$ cat src/rtl/inst_fetch_pkg.sv
// rtl/inst_fetch_pkg.sv - shared instruction/address widths and fetch FSM encoding
package inst_fetch_pkg;

  localparam int unsigned IF_INST_BITS = 32;
  localparam int unsigned IF_ADDR_BITS = 16;

  typedef enum logic [1:0] {
    ST_IDLE = 2'd0,
    ST_REQ  = 2'd1,
    ST_WAIT = 2'd2,
    ST_OUT  = 2'd3
  } fetch_state_e;

endpackage

$ cat src/rtl/inst_fetch.sv
// rtl/inst_fetch.sv - single-outstanding instruction fetch with jump redirect
module inst_fetch
  import inst_fetch_pkg::*;
#(
  parameter int unsigned          INST_BITS = IF_INST_BITS,
  parameter int unsigned          ADDR_BITS = IF_ADDR_BITS,
  parameter logic [ADDR_BITS-1:0] RESET_PC  = '0
) (
  input  logic                 clk,
  input  logic                 rst,
  output logic                 o_imem_req,
  output logic [ADDR_BITS-1:0] o_imem_addr,
  input  logic [INST_BITS-1:0] i_imem_rdata,
  input  logic                 i_imem_rvalid,
  output logic [INST_BITS-1:0] o_inst,
  output logic                 o_inst_valid,
  output logic [ADDR_BITS-1:0] o_inst_pc,
  input  logic                 i_stall,
  input  logic [ADDR_BITS-1:0] i_j_addr,
  input  logic                 i_j_addr_valid,
  input  logic [ADDR_BITS-1:0] i_jal_addr,
  input  logic                 i_jal_addr_valid,
  input  logic [ADDR_BITS-1:0] i_jr_addr,
  input  logic                 i_jr_valid
);

  fetch_state_e         state_q, state_d;
  logic [ADDR_BITS-1:0] pc_q, pc_d;
  logic                 drop_q, drop_d;
  logic [INST_BITS-1:0] inst_q, inst_d;
  logic                 inst_valid_q, inst_valid_d;
  logic [ADDR_BITS-1:0] inst_pc_q, inst_pc_d;

  logic                 redir;
  logic [ADDR_BITS-1:0] redir_addr;
  logic                 req;

  // Redirect select: the later-stage register jump wins over decoder jumps.
  always_comb begin
    redir = i_jr_valid | i_jal_addr_valid | i_j_addr_valid;
    if (i_jr_valid) begin
      redir_addr = i_jr_addr;
    end else if (i_jal_addr_valid) begin
      redir_addr = i_jal_addr;
    end else begin
      redir_addr = i_j_addr;
    end
  end

  // Next-state logic; a redirect always withdraws the presented instruction.
  always_comb begin
    state_d      = state_q;
    pc_d         = pc_q;
    drop_d       = drop_q;
    inst_d       = inst_q;
    inst_valid_d = inst_valid_q;
    inst_pc_d    = inst_pc_q;
    req          = 1'b0;

    if (redir) begin
      inst_valid_d = 1'b0;
    end

    case (state_q)
      ST_IDLE: begin
        state_d = ST_REQ;
        if (redir) begin
          pc_d = redir_addr;
        end
      end

      ST_REQ: begin
        // The request goes out with the old PC even when redirected; its data is dropped later.
        req     = 1'b1;
        state_d = ST_WAIT;
        if (redir) begin
          pc_d   = redir_addr;
          drop_d = 1'b1;
        end
      end

      ST_WAIT: begin
        if (i_imem_rvalid) begin
          if (redir || drop_q) begin
            drop_d  = 1'b0;
            state_d = ST_REQ;
            if (redir) begin
              pc_d = redir_addr;
            end
          end else begin
            inst_d       = i_imem_rdata;
            inst_pc_d    = pc_q;
            inst_valid_d = 1'b1;
            pc_d         = pc_q + ADDR_BITS'(1);
            state_d      = ST_OUT;
          end
        end else if (redir) begin
          pc_d   = redir_addr;
          drop_d = 1'b1;
        end
      end

      ST_OUT: begin
        if (redir) begin
          pc_d    = redir_addr;
          state_d = ST_REQ;
        end else if (!i_stall) begin
          // Hand-off cycle: issue the next fetch while the decoder takes this one.
          req          = 1'b1;
          inst_valid_d = 1'b0;
          state_d      = ST_WAIT;
        end
      end

      default: begin
        state_d = ST_IDLE;
      end
    endcase
  end

  // State, PC and presented-instruction registers.
  always_ff @(posedge clk or negedge rst) begin
    if (!rst) begin
      state_q      <= ST_IDLE;
      pc_q         <= RESET_PC;
      drop_q       <= 1'b0;
      inst_q       <= '0;
      inst_valid_q <= 1'b0;
      inst_pc_q    <= '0;
    end else begin
      state_q      <= state_d;
      pc_q         <= pc_d;
      drop_q       <= drop_d;
      inst_q       <= inst_d;
      inst_valid_q <= inst_valid_d;
      inst_pc_q    <= inst_pc_d;
    end
  end

  assign o_imem_req   = req;
  assign o_imem_addr  = req ? pc_q : '0;
  assign o_inst       = inst_q;
  assign o_inst_valid = inst_valid_q;
  assign o_inst_pc    = inst_pc_q;

endmodule

$ cat config.mk
export PLATFORM = ihp-sg13g2
export DESIGN_NAME = inst_fetch
export DESIGN_NICKNAME = d
export VERILOG_FILES = /design/src/rtl/inst_fetch_pkg.sv /design/src/rtl/inst_fetch.sv
export SDC_FILE = /design/constraint.sdc
export NUM_CORES = 1
export LEC_CHECK = 0
export ABC_AREA = 0
export BUFFER_PORTS_ARGS = -buffer_cell sg13g2_buf_2
export CORE_MARGIN = 17
export CORE_UTILIZATION = 43
export CTS_CLUSTER_DIAMETER = 200
export DETAILED_ROUTE_END_ITERATION = 12
export GPL_ROUTABILITY_DRIVEN = 0
export GPL_TIMING_DRIVEN = 0
export PLACE_DENSITY = 0.73
export SETUP_SLACK_MARGIN = 0.05
export SLEW_MARGIN = 20
export SYNTH_ARGS = -nofsm -noshare
export SYNTH_HDL_FRONTEND = slang
export SYNTH_SLANG_ARGS = --single-unit
$ cat constraint.sdc
create_clock -name clk -period 1.89 [get_ports clk]
set_input_delay 0.2835 -clock clk [delete_from_list [all_inputs] [get_ports clk]]
set_output_delay 0.2835 -clock clk [all_outputs]
set_load 0.01 [all_outputs]
==> results of run 1 <==
==> worst max path at each step <==
stage               startpoint               to  slack (ps)  cells after the start
detailed placement  i_jr_valid   o_imem_addr[9]          80                     10
floorplan           i_jr_valid  o_imem_addr[10]         630                      7
finish              state_q[1]   o_imem_addr[9]         220                      8
CTS                 state_q[1]   o_imem_addr[9]         120                      8
global route        state_q[1]   o_imem_addr[9]          80                      8
global placement    i_jr_valid  o_imem_addr[12]         440                      8
==> final cells by class <==
cell class / count / area, um2 / area share
Clock buffer: 17 / 392 / 0.0491
Timing Repair Buffer: 178 / 1570 / 0.196
Multi-Input combinational cell: 193 / 2300 / 0.287
Sequential cell: 68 / 3330 / 0.417
Inverter: 6 / 32.7 / 0.00409
Clock inverter: 12 / 65.3 / 0.00818
Buffer: 20 / 303 / 0.0379
==> registers in the layout, summed over array words and instances (netlist names) <==
| register | flops |
|---|---|
| o_inst_valid | 1 |
| o_inst | 32 |
| state_q | 2 |
| o_inst_pc | 16 |
| drop_q | 1 |
| pc_q | 16 |
==> synth_stat cells <==
cell type	count	area (um2)
nor2_1	18	131
mux2_1	46	835
or3_1	1	12.7
o21ai_1	22	200
or4_1	1	14.5
a22oi_1	17	184
a21oi_1	18	163
buf_4	5	72.6
nand2_1	11	79.8
dfrbpq_1	68	3330
buf_2	4	36.3
xnor2_1	8	116
xor2_1	8	116
buf_8	7	165
nand2b_1	2	18.1
nor3_1	4	36.3
and4_1	2	29.0
nor3_2	1	16.3
buf_1	4	29.0
nor4_2	1	21.8
nand4_1	2	21.8
nand3_1	5	45.4
nor2b_1	1	9.07
nor2b_2	2	25.4
or2_1	1	9.07
nand3b_1	2	25.4
and2_1	19	172
inv_1	6	32.7
a21o_1	1	12.7
==> stage by stage <==
stage	setup WS (ps)	area, um2	utilization	hold slack [ps]	instances
floorplan	629	5960	-	287	287
global placement	439	7330	0.552	271	438
detailed placement	75.2	7520	0.566	276	464
CTS	118	7980	0.601	128	493
global route	77.3	7990	0.602	107	494
finish	215	7990	0.602	144	494
==> power by group <==
| part | switching (mW) | internal, mW |
|---|---|---|
| combinational | 0.381 | 0.456 |
| clock | 0.401 | 0.656 |
| sequential | 0.123 | 2.33 |
| total | 0.905 | 3.44 |
==> cells in the final DEF (no fill, tap or decap), drive strengths merged, types with 3 or more instances in the layout <==
cell    netlist  layout
buf          20     215
dfrbpq       68      68
mux2         46      46
o21ai        22      22
and2         19      19
nor2         18      18
a21oi        18      18
inv           6      18
a22oi        17      17
nand2        11      11
xor2          8       8
xnor2         8       8
nand3         5       5
nor3          5       5
nor2b         3       3
==> repair_timing <==
action | CTS | global route
gates resized for setup | 1 | 1
pin swaps | 0 | 0
setup endpoints to repair | 7 | 7
==> kinds of logic after synthesis <==
logic type                after synthesis  synth area share
buffers and inverters                  26            0.0563
and+or+nand+nor                        73             0.112
xor gates and xnor gates               16            0.0390
AOI/OAI and AO/OA                      58            0.0939
muxes                                  46             0.140
DFF                                    68             0.559
==> routing by layer <==
layer | wire (um) | track usage
Metal5 | 0 | 0
Metal4 | 253 | 0
Metal3 | 7200 | 0.148
Metal2 | 6680 | 0.191
==> impl_results.md, run 1 <==
* Io pins at 153
* Ys Warns at 1
* Antenna violations before repair at 0
* Cell count after synthesis at 287
* Reg-to-reg startpoint: state_q[1]
* Fill count at 692
* Number of global-route vias before repair at 3090
* DR vias/cell at 5.60
* Pins Over Slew Limit at 0
* Reg2Reg Capture Point: o_inst_pc[5]
* DPL Wire Length at 11.4 mm
* Aggregate routed wire length at ~14 mm
* Period utilization at 0.886
* Hold endpoint: o_inst[28]
* Diodes inserted at 0
* Inserted Clock Buffers at 17
* Synthesized cell area at roughly 0.0060 mm2
* Final Skew at roughly 4.1 ps
* First-pass GRT wire length at 21.3 mm
* Remaining global-route overflow at 0
* Largest net degree at the start of global routing at 17
* Die height at approximately 150 um
* Cts hold-fix bufs at 0
* Clk buf depth at 2
* WL per Instance at 28.6 um
* Core Area at 0.0133 mm2
* Hold Crit Depth at 2
* CP endpoint kind: primary output
* Syn_area_per_cell at about 21 um2
* Crit-path most repeated cell: buf_2
* Die ar. at 0.0230 mm2
* Rel. slew slack at 0.902
* Type of the most critical hold path: primary input to flip-flop
* Setup total negative slack at 0 ps
* Sink Count at 68
* P&R area growth vs syn at 34.0%
* Worst vdd ir at approximately 8700 uV
* Pre-antenna DRT Iters at 4
* CP arrival at 1390 ps
* Sequential fraction of the synthesis area at 0.559
* Worst-path clk slew at 30 ps
* Leakage at 390 nW
* Aggregate global-route resource usage at 0.0837
* Final hold vios at 0
* Ratio of cells with drive above 1 in the final layout at 0.385
* Status: complete, but fails checks
* Power per Cell Area at 544 mW/mm2
* DRC violations left at 0
* Finish-stage setup viols at 0
* # Taps at 0
* Post-CTS Setup Repair Bufs at 0
* CTS root buf: buf_4
* CP max FO at 8
* Critical Path Slowest Stage Cell: dfrbpq_1
* Starting DRT DRC Count at 148
* Total number of vias at 2766
* CTS tree: done
* Die width at 152 um
* CP delay by family, top: buffers and inverters
* Final net count at 571
* Minimum clock period at 1670 ps
* Clk Latency, worst-skew pair at around 330 ps
* Max-fanout violation count at 1
* CP peak stage delay at 250 ps
* Buffers added on ports at roughly 150
* Crit path buf inv count at 5
* Fmax at 597 MHz
* Site row count at 30
* FF+latch count, synth at slightly below 70
* Worst-path cell chain: o21ai_1, and2_1, buf_2, buf_2, buf_8, buf_2, and2_1, buf_2
* RSZ-0062 raised after global routing: no
* Yosys cell types at 29
* Max-cap violations at 0
* Kind of critical path: flip-flop to primary output
* Syn Nets at 374
* Initial core utilization at 0.449
* Least-Margin Pin Slew at 245 ps
* Worst Hold Launch: i_imem_rdata[28]
* Worst r2r path cells at 7
* Worst EP required at 1610 ps
* Failing checks: fanout limit
* Worst Setup Start Kind: flip-flop
* H-Tree Depth at 4
* Worst R2R Setup Slack at 540 ps
* Final ANT Viol Nets at 0
* Power Total at 4.35 mW
Power figures use the tool's default switching activity.
==> run 2: changes to the inputs <==
PLACE_DENSITY = 0.76   (was 0.73)
clock period = 1.4 ns   (was 1.89 ns; I/O delays follow)
==> impl_results.md, run 2 (synthesized netlist as in run 1, its figures left out) <==
* Final net count at 580
* Number of global-route vias before repair at ~3200
* Worst R2R Setup Slack at 130 ps
* Critical Path Slowest Stage Cell: dfrbpq_2
* WL per Instance at 29.1 um
* Fill count at 681
* Least-Margin Pin Slew at 242 ps
* Commonest non-fill, non-tap cell in the layout: buf_2
* Clk buf depth at 2
* Aggregate routed wire length at 14.6 mm
* Die ar. at 0.0230 mm2
* P&R area growth vs syn at 36.6%
* Diodes inserted at 0
* Worst Setup Start Kind: flip-flop
* CP peak stage delay at 190 ps
* Pre-antenna DRT Iters at 4
* Crit-path most repeated cell: buf_2
* Die height at 152 um
* Starting DRT DRC Count at 120
* Sink Count at 68
* Aggregate global-route resource usage at 0.0859
* DRC violations left at 0
* Minimum clock period at 1350 ps
* Die width at between 150 and 200 um
* Rel. slew slack at 0.903
* Initial core utilization at 0.449
* CP endpoint kind: primary output
* Cts hold-fix bufs at 0
* Ratio of cells with drive above 1 in the final layout at 0.396
* RSZ-0062 raised after global routing: yes
* Inserted Clock Buffers at 17
* Max-fanout violation count at 1
* Final ANT Viol Nets at 0
* Status: complete, but fails checks
* Leakage at 384 nW
* Largest net degree at the start of global routing at 17
* Io pins at roughly 150
* Worst EP required at 1190 ps
* Failing checks: fanout limit
* Antenna violations before repair at 0
* CP arrival at between 1000 and 1500 ps
* DPL Wire Length at 11.9 mm
* # Taps at 0
* Remaining global-route overflow at 0
* Final Skew at between 3 and 4 ps
* Max-cap violations at 0
* Fmax at 742 MHz
* Reg2Reg Capture Point: o_inst[2]
* Final hold vios at 0
* Final instance area at ~0.0081 mm2
* Site row count at 30
* Type of the most critical hold path: primary input to flip-flop
* Period utilization at 0.962
* Power per Cell Area at 747 mW/mm2
* H-Tree Depth at 4
* DR vias/cell at roughly 5.8
* Pins Over Slew Limit at 0
* Worst vdd ir at 7160 uV
* CTS tree: done
* First-pass GRT wire length at 22.0 mm
* Worst r2r path cells at 8
* Total number of vias at 2901
* Largest register FFs at 32
* Worst-path clk slew at 30 ps
* CTS root buf: buf_4
* Reg-to-reg startpoint: state_q[1]
* Worst-path cell chain: o21ai_1, and2_1, buf_2, buf_8, buf_2, and2_1, buf_2
* Finish-stage setup viols at 0
* Clk Latency, worst-skew pair at between 300 and 400 ps
* Core Area at 0.0133 mm2
* Most frequent cells in the layout: 161 x buf_2, 66 x dfrbpq_1, 46 x mux2_1, 32 x buf_1, 23 x buf_8
* Buffers added on ports at ~150
* Worst Hold Launch: i_imem_rdata[27]
* Critical Path Start: state_q[1]
* Setup total negative slack at 0 ps
* Hold endpoint: o_inst[27]
* Kind of critical path: flip-flop to primary output
* CP max FO at 7
* DP Area at roughly 0.0075 mm2
* Final core utilization at 0.613
* Hold Crit Depth at 2
run 2: cell types whose count changed in the layout (fill, tap and decap cells not counted):
cell	delta
dfrbpq_2	+2
nor2_1	-1
buf_1	+3
nor2_2	+1
dfrbpq_1	-2
buf_2	+4
buf_16	+2
run 2: where the power goes:
part | internal, mW | switching (mW)
combinational | 0.761 | 0.589
clock | 0.886 | 0.554
sequential | 3.15 | 0.146
run 2: timing repair:
item,CTS,global route
pin swaps,1,1
setup buffers,6,2
endpoints found under the hold margin,0,0
gates resized for setup,10,5
setup endpoints to repair,48,38
run 2: how the worst max path moves through the flow:
stage	to	slack (ps)	cells after the start
floorplan	o_imem_addr[10]	290	7
global placement	o_imem_addr[14]	90	8
detailed placement	o_imem_addr[14]	-280	10
CTS	o_imem_addr[14]	40	8
global route	o_imem_addr[14]	-40	8
finish	o_imem_addr[6]	50	7
run 2: final cells by class:
type                       instances  area [um2]  share of cell area
clock inverter                    12        65.3             0.00802
clock buffer                      17         392              0.0481
buffer                            20         325              0.0399
inverter                           6        32.7             0.00401
timing repair buffer             187        1700               0.208
sequential                        68        3330               0.409
multi-input combinational        193        2300               0.282
run 2: critical path, delay by kind of cell (launching register included):
kind | cells | cell delay, ps
and+or+nand+nor | 2 | 210
DFF | 1 | 190
AOI/OAI and AO/OA | 1 | 40
buffers and inverters | 4 | 370
run 2: layer usage:
metal	GRT usage	up-vias	routed length, um
Metal5	0	-	0
Metal1	-	1490	-
Metal4	0	0	256
Metal2	0.200	1365	7230
Metal3	0.149	46	7150
run 2: metrics by stage:
step | cells | setup WS, ps | total power, mW | hold slack [ps]
6_report | 503 | 52.6 | 6.09 | 69.7
5_1_grt | 503 | -37.0 | 6.35 | 34.2
4_1_cts | 500 | 38.8 | 6.03 | 55.8
3_5_place_dp | 465 | -279 | 4.48 | 277
3_3_place_gp | 438 | 86.4 | 4.41 | 271
2_1_floorplan | 287 | 286 | 3.85 | 287
==> run 3: changes to the inputs <==
CELL_PAD_IN_SITES_DETAIL_PLACEMENT = 0   (was default)
CELL_PAD_IN_SITES_GLOBAL_PLACEMENT = 1   (was default)
CORE_ASPECT_RATIO = 0.75   (was default)
CORE_UTILIZATION = 30   (was 43)
PLACE_DENSITY = default   (was 0.76)
PLACE_DENSITY_LB_ADDON = 0.1   (was default)
==> impl_results.md, run 3 (synthesized netlist as in run 1, its figures left out) <==
* Most used routing layer: Metal2
* DRC violations left at 0
* Worst EP required at 1190 ps
* Leakage at 718 nW
* Commonest non-fill, non-tap cell in the layout: buf_2
* Crit path buf inv count at 6
* Rel. slew slack at 0.904
* Worst-path cell chain: buf_2, or3_1, o21ai_1, and2_1, buf_2, buf_8, buf_16, buf_16, and2_1, buf_2
* Number of global-route vias before repair at 3077
* First-pass GRT wire length at ~22 mm
* Worst-path clk slew at 30 ps
* Cts hold-fix bufs at 0
* Final core utilization at 0.448
* Initial core utilization at 0.314
* CP arrival at 1120 ps
* DR vias/cell at around 5.3
* Final hold vios at 0
* CP endpoint kind: primary output
* Pre-antenna DRT Iters at 4
* CP peak stage delay at 170 ps
* Routing usage on Metal2 at 0.153
* CP delay by family, top: buffers and inverters
* Most frequent cells in the layout: 160 x buf_2, 66 x dfrbpq_1, 46 x mux2_1, 30 x buf_1, 22 x o21ai_1
* CTS root buf: buf_8
* Max-cap violations at 0
* Largest register FFs at 32
* Final net count at 579
* CTS tree: done
* Failing checks: fanout limit
* Diodes inserted at 0
* Minimum clock period at around 1300 ps
* # Taps at 0
* Setup total negative slack at 0 ps
* Clk buf depth at 2
* Crit-path most repeated cell: buf_2
* Starting DRT DRC Count at slightly above 80
* Inserted Clock Buffers at 17
* Site row count at 31
* Die width at 197 um
* DPL Wire Length at 12.3 mm
* Antenna violations before repair at 0
* Total number of vias at between 2000 and 3000
* Remaining global-route overflow at 0
* Aggregate global-route resource usage at 0.0669
* Die height at 156 um
* Pins Over Slew Limit at 0
* Final WS setup at 69.1 ps
* Critical Path Slowest Stage Cell: or3_1
* Finish-stage setup viols at 0
* Sink Count at 68
* Period utilization at 0.951
* Worst slack, placed at -275 ps
* GR Util Metal3 at 0.119
* Core Area at 0.0190 mm2
* Final ANT Viol Nets at 0
* Clk Latency, worst-skew pair at 300 ps
* CP max FO at 8
* Worst Setup Start Kind: primary input
* Type of the most critical hold path: primary input to flip-flop
* Ratio of cells with drive above 1 in the final layout at 0.398
* P&R area growth vs syn at 43.0%
* Io pins at around 150
* RSZ-0062 raised after global routing: yes
* Largest net degree at the start of global routing at 17
* Die ar. at between 0.03 and 0.04 mm2
* Buffers added on ports at 151
* H-Tree Depth at 4
* WL per Instance at 30.2 um
* Aggregate routed wire length at 15.2 mm
* Max-fanout violation count at 1
* Kind of critical path: primary input to primary output
* Least-Margin Pin Slew at 240 ps
* Power per Cell Area at 831 mW/mm2
* Metal4 usage at 0
* Final Skew at 5.39 ps
* Status: complete, but fails checks
* Fmax at 751 MHz
* Worst vdd ir at approximately 14000 uV
## run 3: final timing paths
path	startpoint	to	slack, ps	cells after the start
worst max-delay path	i_jal_addr_valid	o_imem_addr[8]	70	10
worst min-delay path	i_imem_rdata[25]	o_inst[25]	110	2
worst max register to register	pc_q[4]	pc_q[15]	140	6
worst min register to register	o_inst_pc[12]	o_inst_pc[12]	280	2
max in group asynchronous	rst	pc_q[14]	510	4
min in group asynchronous	rst	o_inst_pc[2]	280	2
## run 3: layout make-up
type	count	area, um2
buffer	20	339
clock buffer	17	749
clock inverter	12	65.3
fill	1164	10500
inverter	6	32.7
multi-input combinational	193	2300
sequential	68	3330
timing repair buffer	186	1710
## run 3: stage by stage
| stage | total power, mW | area, um2 | hold WS (ps) | instances |
|---|---|---|---|---|
| floorplan | 3.85 | 5960 | 287 | 287 |
| global placement | 4.44 | 7330 | 271 | 438 |
| detailed placement | 4.48 | 7530 | 276 | 465 |
| CTS | 7.11 | 8480 | 80.3 | 500 |
| global route | 7.37 | 8530 | 84.6 | 502 |
| finish | 7.08 | 8530 | 105 | 502 |
## run 3: timing repair
action	CTS	global route
endpoints found under the hold margin	0	0
setup buffers	6	2
setup endpoints to repair	51	45
pin swaps	2	3
resized for setup	13	5
## run 3: per-layer routing
layer / up-vias / wire length, um
Metal2: 1181 / 7760
Metal4: 0 / 110
Metal5: - / 0
Metal1: 1483 / -
Metal3: 13 / 7300
## run 3: power breakdown
part	internal, mW	switching [mW]
registers	3.15	0.163
clock network	1.73	0.701
logic	0.776	0.558
total	5.66	1.42
